### src/rtl/digital_mode_ctrl.sv
// digital_mode_ctrl: power sequencer for the DFE / ADC-TEG receiver back end.
// Brings up one path at a time (divider, settle, datapath, flush) and tears it
// down break-before-make (datapath off, drain, divider off) before switching.
// Every output is registered from the current sequencer state, so outputs
// follow a state change by one clock.
module digital_mode_ctrl #(
  parameter int DIV_SETTLE = 32,
  parameter int DFE_FLUSH  = 64,
  parameter int TEG_FLUSH  = 16,
  parameter int DRAIN      = 8,
  parameter int CW         = 8
) (
  input  logic       CLK,
  input  logic       RES,
  input  logic       REQ_STB,
  input  logic [1:0] MODE_REQ,
  output logic       ENABLE_DIVIDER_DFE,
  output logic       ENABLE_DIVIDER_ADC_TEG,
  output logic       ENABLE_DFE,
  output logic       ENABLE_ADC_TEG,
  output logic       OUT_VALID,
  output logic [1:0] MODE_CUR,
  output logic       BUSY,
  output logic       ERR
);

  localparam logic [2:0] S_IDLE     = 3'd0;
  localparam logic [2:0] S_DIV_ON   = 3'd1;
  localparam logic [2:0] S_PATH_ON  = 3'd2;
  localparam logic [2:0] S_RUN      = 3'd3;
  localparam logic [2:0] S_PATH_OFF = 3'd4;
  localparam logic [2:0] S_DIV_OFF  = 3'd5;

  localparam logic [1:0] M_NONE = 2'b00;
  localparam logic [1:0] M_DFE  = 2'b01;
  localparam logic [1:0] M_TEG  = 2'b10;
  localparam logic [1:0] M_RSVD = 2'b11;

  // A timed state lasting P cycles exits when the counter reads P-1.
  localparam logic [CW-1:0] SETTLE_LAST = CW'(DIV_SETTLE - 1);
  localparam logic [CW-1:0] DFE_LAST    = CW'(DFE_FLUSH - 1);
  localparam logic [CW-1:0] TEG_LAST    = CW'(TEG_FLUSH - 1);
  localparam logic [CW-1:0] DRAIN_LAST  = CW'(DRAIN - 1);

  logic [2:0]    state, state_nxt;
  logic [CW-1:0] cnt, cnt_nxt;
  logic [1:0]    tgt, tgt_nxt;
  logic          pend_vld, pend_vld_nxt;
  logic [1:0]    pend_mode, pend_mode_nxt;

  logic          req_ok;
  logic          abort;
  logic          eff_vld;
  logic [1:0]    eff_mode;
  logic [CW-1:0] flush_last;
  logic          div_on;
  logic          path_on;

  // Request qualification and decode of the current state.
  always_comb begin
    req_ok     = REQ_STB && (MODE_REQ != M_RSVD);
    // Any non-reserved request that differs from the active target aborts.
    abort      = req_ok && (state != S_IDLE) && (MODE_REQ != tgt);
    // A strobe arriving on the DIV_OFF cycle overrides the stored request.
    eff_vld    = abort || pend_vld;
    eff_mode   = abort ? MODE_REQ : pend_mode;
    flush_last = (tgt == M_DFE) ? DFE_LAST : TEG_LAST;
    div_on     = state inside {S_DIV_ON, S_PATH_ON, S_RUN, S_PATH_OFF};
    path_on    = state inside {S_PATH_ON, S_RUN};
  end

  // Next-state, target and pending-request logic; aborts beat timer expiry.
  always_comb begin
    // NOTE: every variable gets a default first so no path leaves it
    // unassigned, which would otherwise infer a latch.
    state_nxt     = state;
    tgt_nxt       = tgt;
    pend_vld_nxt  = abort ? 1'b1 : pend_vld;
    pend_mode_nxt = abort ? MODE_REQ : pend_mode;

    case (state)
      S_IDLE: begin
        if (req_ok && (MODE_REQ != M_NONE)) begin
          state_nxt = S_DIV_ON;
          tgt_nxt   = MODE_REQ;
        end
      end
      S_DIV_ON: begin
        if (abort)                     state_nxt = S_DIV_OFF;
        else if (cnt == SETTLE_LAST)   state_nxt = S_PATH_ON;
      end
      S_PATH_ON: begin
        if (abort)                     state_nxt = S_PATH_OFF;
        else if (cnt == flush_last)    state_nxt = S_RUN;
      end
      S_RUN: begin
        if (abort)                     state_nxt = S_PATH_OFF;
      end
      S_PATH_OFF: begin
        if (cnt == DRAIN_LAST)         state_nxt = S_DIV_OFF;
      end
      S_DIV_OFF: begin
        pend_vld_nxt  = 1'b0;
        pend_mode_nxt = M_NONE;
        if (eff_vld && (eff_mode != M_NONE)) begin
          state_nxt = S_DIV_ON;
          tgt_nxt   = eff_mode;
        end else begin
          state_nxt = S_IDLE;
          tgt_nxt   = M_NONE;
        end
      end
      default: begin
        state_nxt     = S_IDLE;
        tgt_nxt       = M_NONE;
        pend_vld_nxt  = 1'b0;
        pend_mode_nxt = M_NONE;
      end
    endcase

    // Counter restarts on every state entry and rests in the untimed states.
    if ((state_nxt != state) || (state_nxt == S_IDLE) || (state_nxt == S_RUN))
      cnt_nxt = '0;
    else
      cnt_nxt = cnt + CW'(1);
  end

  // Sequencer state registers.
  always_ff @(posedge CLK) begin
    // NOTE: sequential state uses non-blocking assignments so every register
    // samples pre-edge values regardless of statement order.
    if (RES) begin
      state     <= S_IDLE;
      cnt       <= '0;
      tgt       <= M_NONE;
      pend_vld  <= 1'b0;
      pend_mode <= M_NONE;
    end else begin
      state     <= state_nxt;
      cnt       <= cnt_nxt;
      tgt       <= tgt_nxt;
      pend_vld  <= pend_vld_nxt;
      pend_mode <= pend_mode_nxt;
    end
  end

  // Registered outputs decoded from the current state; reset drops them at once.
  always_ff @(posedge CLK) begin
    if (RES) begin
      ENABLE_DIVIDER_DFE     <= 1'b0;
      ENABLE_DIVIDER_ADC_TEG <= 1'b0;
      ENABLE_DFE             <= 1'b0;
      ENABLE_ADC_TEG         <= 1'b0;
      OUT_VALID              <= 1'b0;
      MODE_CUR               <= M_NONE;
      BUSY                   <= 1'b0;
      ERR                    <= 1'b0;
    end else begin
      ENABLE_DIVIDER_DFE     <= div_on  && (tgt == M_DFE);
      ENABLE_DIVIDER_ADC_TEG <= div_on  && (tgt == M_TEG);
      ENABLE_DFE             <= path_on && (tgt == M_DFE);
      ENABLE_ADC_TEG         <= path_on && (tgt == M_TEG);
      OUT_VALID              <= (state == S_RUN);
      MODE_CUR               <= div_on ? tgt : M_NONE;
      BUSY                   <= !((state == S_IDLE) || (state == S_RUN)) || pend_vld;
      ERR                    <= REQ_STB && (MODE_REQ == M_RSVD);
    end
  end

endmodule

### config.mk
export PLATFORM = ihp-sg13g2
export DESIGN_NAME = digital_mode_ctrl
export DESIGN_NICKNAME = d
export VERILOG_FILES = /design/src/rtl/digital_mode_ctrl.sv
export SDC_FILE = /design/constraint.sdc
export NUM_CORES = 1
export LEC_CHECK = 0
export ABC_AREA = 1
export BUFFER_PORTS_ARGS = -buffer_cell sg13g2_buf_4
export CAP_MARGIN = 20
export CORE_MARGIN = 35
export CORE_UTILIZATION = 25
export CTS_CLUSTER_SIZE = 4
export DETAILED_ROUTE_END_ITERATION = 16
export HOLD_SLACK_MARGIN = 0.02
export SLEW_MARGIN = 10
export SYNTH_ARGS = -nofsm -noshare
export SYNTH_HDL_FRONTEND = slang
export SYNTH_SLANG_ARGS = --single-unit
### constraint.sdc
create_clock -name CLK -period 1.2 [get_ports CLK]
set_input_delay 0.12 -clock CLK [delete_from_list [all_inputs] [get_ports CLK]]
set_output_delay 0.12 -clock CLK [all_outputs]
set_load 0.01 [all_outputs]
==> impl_metrics.ini, run 1 <==
[status]
status = finished, violations left
violations = negative setup slack

[clocking]
clk_pin_slew_ns = 0.05
cts_tree = done
numCtsBuffers = 5
numClockSinks = 25
clock_latency_ns = 0.20
h-tree-depth = 2
hold_buffers = 0
cts_max_path_buffers = 2
clockRootBuffer = buf_4

[floorplanning]
initial_core_util_pct = 26.7
top_level_ports = 14
die-area_um2 = 27800
fp-row-count = 24
nWellTaps = 0
die_w_um = 167
core-area_um2 = 8750
die_h_um = 167

[cells_and_area]
antennaDiodeCount = 0
drive_above_1_share_pct = 26.0
area_growth_pct = 31.4
fin_util_pct = 35.1
final_nets = 223

[power]
p_sw_share_pct = 16.4
power_switching_mw = 0.267
pwr-share-comb_pct = 7.7
pwr-share-seq_pct = 70.8
internal_power_mw = 1.36
finalPower_mw = 1.63
ir_drop_uv = 5480
power_frac_clock_pct = 21.5
p_per_area_nw_per_um2 = 529
p_leak_nw = 366

[sta]
drv_fanout = 0
setup_slack_ns = -0.00349
hold_ws_ns = 0.0810
hold_viol = 0
rsz0062_at_grt = true
skew_ns = 0.00561
tightestPinTransition_ns = 0.165
slew-limit-headroom_pct = 93.4
timing.fmax_mhz = 831
period_share_pct = 100
setup_violations = 1
fin_crit_ns = 1.20
drv_slew = 0

[hold_path]
hp-class = input port to flip-flop
hp-start = REQ_STB

[synthesis]
synth_area_leaders = dfrbpq_1 52%, nand2_1 7.1%, nor3_1 6.2%, xnor2_1 5.6%, a21oi_1 4.7%
syn_avg_cell_area_um2 = 15.8
synth_top_cell_area_share_pct = 52.3
synth_cell_type_count = 24
yosysWarningCount = 1
ys_ff_latch = 25
yosysTopAreaCell = dfrbpq_1
yosysSeqAreaShare_pct = 52.3
synth_cells = 148
synth_area_um2 = 2340

[route]
detail_route.vias_per_cell = 4.99
metal2Wirelength_um = 2150
drt_iter0_drc = 55
vias = 1092
routed-wl-metal4_um = 94
first_pass_iters = 4
post-route-drc-count = 0
drt-total-wl_um = 4140
ant_nets = 0
wl_per_cell_um = 18.9
dr_wl_metal3_um = 1890

[place]
numPortBuffers = 13
post-place-ws_ns = -0.0356
hpwl_um = 3070
gp_congestion = 0.484

[setup_path]
required_ns = 1.27
crit_end = cnt[3]
reg2reg_to = cnt[3]
cp.arrival_ns = 1.27
reg2reg_slack_ns = -0.003
setup.worst_path.start = state[1]
end_kind = flip-flop
worst-setup-path-type = flip-flop to flip-flop
r2r_cells = 11
worstPathMaxFanout = 8
cp-start-kind = flip-flop
timing.rr.start = state[1]

[global_routing]
grt_max_degree = 9
antenna_found_initial = 0
gr-total-overflow = 0
grt_pass1_vias = 1095
grt_usage_pct = 1.94
grt_pass1_wl_um = 6160

[job]
drv_cap = 0
==> cell type report <==
class	count	area (um2)
tie	25	181
clock inverter	3	16.3
sequential	25	1230
clock buffer	5	72.6
fill	582	5680
multi-input combinational	102	1060
timing repair buffer	41	410
inverter	18	102
==> metrics by stage <==
stage,instance area [um2],instances,setup TNS (ns)
floorplan,2510,172,0
global placement,2820,203,-0.0818
detailed placement,2820,203,-0.181
CTS,2920,213,0
global route,3080,219,-0.767
finish,3080,219,-0.00349
==> cells in the mapped netlist <==
cell / n
nor2_1: 13
buf_1: 1
o21ai_1: 1
nand2_1: 23
a221oi_1: 2
dfrbpq_1: 25
nor2b_1: 1
nand3b_1: 1
buf_8: 1
nand2b_1: 1
nor2_2: 2
nor2b_2: 2
nor3_2: 2
nor4_2: 1
inv_1: 17
nor3_1: 16
nand3_1: 6
nor4_1: 1
xnor2_1: 9
nand2_2: 8
inv_2: 1
a21oi_1: 12
and2_1: 1
tiehi: 1
==> cells in the final DEF, fill, tap and decap left out, types with 3 or more instances in the layout <==
master    synthesis  final
nor2_1           13     13
dfrbpq_1         25     22
dfrbpq_2          0      3
a21oi_1          12     11
nand2_1          23     13
nor3_1           16     10
xnor2_1           9      9
tiehi             1     25
inv_1            17     19
nand2_2           8     18
buf_4             0     18
nand3_1           6      6
nor3_2            2      8
buf_1             1     26
==> worst max-delay path: stages, from the launching register on <==
cell      delay, ns
dfrbpq_1       0.23
nor3_2         0.06
nor2_2         0.07
nand2_2        0.15
nand2_2        0.07
nand2_2        0.05
nand2_2        0.05
nand2_2        0.06
nor3_2         0.11
nor2b_2        0.06
buf_8          0.09
nor3_2         0.08
==> state kept, by name, indices dropped and copies added (netlist names) <==
signal                  count
BUSY                        1
ENABLE_ADC_TEG              1
ENABLE_DFE                  1
ENABLE_DIVIDER_ADC_TEG      1
ENABLE_DIVIDER_DFE          1
ERR                         1
MODE_CUR                    2
OUT_VALID                   1
cnt                         8
pend_mode                   2
pend_vld                    1
state                       3
tgt                         2
==> what timing repair did <==
action                                  CTS  global route
gates cloned                              0             0
endpoints found under the setup margin    8             9
gates resized for setup                   1            20
pin swaps                                 3             3
endpoints found under the hold margin     0             0
setup buffers                             2             6
==> logic make-up (layout without fill, tap and decap cells) <==
kind of cell	after synthesis	in the layout	synth area share (%)
AOI/OAI and AO/OA	15	15	6.28
buffers and inverters	20	67	5.58
DFF	25	25	52.3
other	1	25	0.310
and+or+nand+nor	78	78	29.9
xor gates and xnor gates	9	9	5.58
==> layer usage <==
| metal | share of wire, % | global-route usage, % |
|---|---|---|
| Metal2 | 52 | 4.51 |
| Metal3 | 46 | 3.36 |
| Metal4 | 2.3 | 0 |
| Metal5 | 0 | 0 |
==> power by group through the flow <==
stage / Sequential [mW] / Combinational, mW / Clock, mW
after floorplan: 1.17 / 0.0639 / 0
after global placement: 1.17 / 0.101 / 0
after detailed placement: 1.17 / 0.102 / 0
after CTS: 1.15 / 0.105 / 0.365
after global routing: 1.15 / 0.139 / 0.399
final: 1.15 / 0.126 / 0.349
==> worst min path at each step <==
| stage | to | cells after the start |
|---|---|---|
| after floorplan | ERR | 2 |
| after global placement | ERR | 3 |
| after detailed placement | ERR | 3 |
| after CTS | ERR | 3 |
| after global routing | ERR | 3 |
| final | ERR | 3 |
(Power assumes the default switching activity.)
==> inputs of run 2 (changes only) <==
--- a/config.mk
+++ b/config.mk
@@ -8,11 +8,14 @@
 export ABC_AREA = 1
 export BUFFER_PORTS_ARGS = -buffer_cell sg13g2_buf_4
 export CAP_MARGIN = 20
+export CELL_PAD_IN_SITES_DETAIL_PLACEMENT = 0
+export CELL_PAD_IN_SITES_GLOBAL_PLACEMENT = 2
 export CORE_MARGIN = 35
 export CORE_UTILIZATION = 25
 export CTS_CLUSTER_SIZE = 4
 export DETAILED_ROUTE_END_ITERATION = 16
 export HOLD_SLACK_MARGIN = 0.02
+export PLACE_DENSITY_LB_ADDON = 0.1
 export SLEW_MARGIN = 10
 export SYNTH_ARGS = -nofsm -noshare
 export SYNTH_HDL_FRONTEND = slang
==> run 2 against run 1 <==
The run now ends clean. Global-route usage increased by 0.32 points. Combinational power rose by 5%. Total power is 1.1% higher. Register-to-register slack barely moved. Non-clock buffer count increased by 19. Critical endpoint is now cnt[1]. Via count increased by 1.2%. Final area is 6.1% higher. Sequential power is essentially flat.
==> impl_metrics.ini, run 2 (synthesized netlist as in run 1, its figures left out) <==
[setup_path]
end_kind = flip-flop
cp.arrival_ns = 1.28
cp-start-kind = flip-flop
required_ns = 1.28
r2r_cells = 10
worst-setup-path-type = flip-flop to flip-flop
worstPathMaxFanout = 8

[place]
post-place-ws_ns = -0.0327
gp_congestion = 0.475
dp_cells = 222
hpwl_um = 3480
numPortBuffers = 13

[floorplanning]
initial_core_util_pct = 26.7
top_level_ports = 14
fp-row-count = 24
die-area_um2 = 27800
core-area_um2 = 8750
die_w_um = 167
nWellTaps = 0
die_h_um = 167

[cells_and_area]
seq_area_um2 = 1230
final_common_cell = buf_1
final_cell_mix = 44 x buf_1, 25 x tiehi, 22 x dfrbpq_1, 20 x inv_1, 18 x buf_4
multi_input_area_um2 = 1100
area_growth_pct = 39.5
drive_above_1_share_pct = 25.6
fill_cells = 589
antennaDiodeCount = 0
final_cells = 238
final_nets = 242
largest_reg_flops = 8
top_register = cnt
reg.largest.list = cnt x8, state x3

[route]
ant_nets = 0
drt_iter0_drc = 42
metal2Wirelength_um = 2550
vias = 1105
detail_route.vias_per_cell = 4.64
drt-total-wl_um = 4450
dr_wl_metal3_um = 1900
wl_per_cell_um = 18.7
routed-wl-metal4_um = 2
first_pass_iters = 2
post-route-drc-count = 0
dr.max_layer_used = Metal4

[sta]
hold_viol = 0
drv_slew = 0
skew_ns = 0.00496
setup_violations = 0
slew-limit-headroom_pct = 93.3
drv_fanout = 0
period_share_pct = 99.8
hold_ws_ns = 0.0652
timing.fmax_mhz = 835
setup_slack_ns = 0.00228
tightestPinTransition_ns = 0.167
tns_ns = 0
fin_crit_ns = 1.20
rsz0062_at_grt = true

[clocking]
clock_latency_ns = 0.20
numClockSinks = 25
cts_tree = done
numCtsBuffers = 5
clk_pin_slew_ns = 0.05
clockRootBuffer = buf_4
hold_buffers = 0
h-tree-depth = 2
cts_max_path_buffers = 2

[global_routing]
gr-total-overflow = 0
grt_usage_pct = 2.27
grt_pass1_wl_um = 7100
antenna_found_initial = 0
grt_pass1_vias = 1203
grt_max_degree = 9

[power]
ir_drop_uv = 3170
p_leak_nw = 351
p_per_area_nw_per_um2 = 504
finalPower_mw = 1.64

[hold_path]
hold_depth = 3
hp-class = input port to flip-flop

[status]
status = finished clean

[job]
drv_cap = 0
run 2: per-stage QoR:
stage	instance area, um2	utilization, %
finish	3260	37.3
global route	3260	37.3
detailed placement	2960	33.8
floorplan	2510	-
global placement	2960	33.8
CTS	3070	35.1
run 2: routing by layer:
metal,vias to the layer above,track usage [%]
Metal1,653,-
Metal2,450,5.38
Metal5,-,0
Metal4,0,0
Metal3,2,3.83
run 2: area by class of cell:
type | count | area share [%]
Sequential cell | 25 | 37.7
Multi-Input combinational cell | 102 | 33.7
Timing Repair Buffer | 60 | 17.3
Tie cell | 25 | 5.56
Inverter | 18 | 3.06
Clock buffer | 5 | 2.22
Clock inverter | 3 | 0.500
run 2: repair_timing:
item,in CTS,in global routing
endpoints found under the setup margin,8,11
gates resized for setup,3,22
pin swaps,1,11
setup buffers,1,7
run 2: power breakdown:
group	total (mW)	internal, mW	switching (mW)
combinational	0.132	0.0557	0.0760
sequential	1.15	1.14	0.00558
clock	0.363	0.162	0.201
total	1.64	1.36	0.282
run 2: worst max-delay path, cell delays in order (launching register included):
cell and delay (ns):
dfrbpq_2 0.20, nor3_2 0.14, nor2_2 0.08, nand2_2 0.10
a21oi_2 0.10, nand2_2 0.05, nand2_2 0.05, nor3_2 0.11
nor2b_2 0.06, buf_8 0.09, nor3_2 0.09
run 2: final timing paths:
kind	start	to	slack, ns
max	state[0]	cnt[1]	0.002
min	REQ_STB	ERR	0.07
max reg2reg	state[0]	cnt[1]	0.002
min reg2reg	tgt[1]	ENABLE_DIVIDER_DFE	0.34
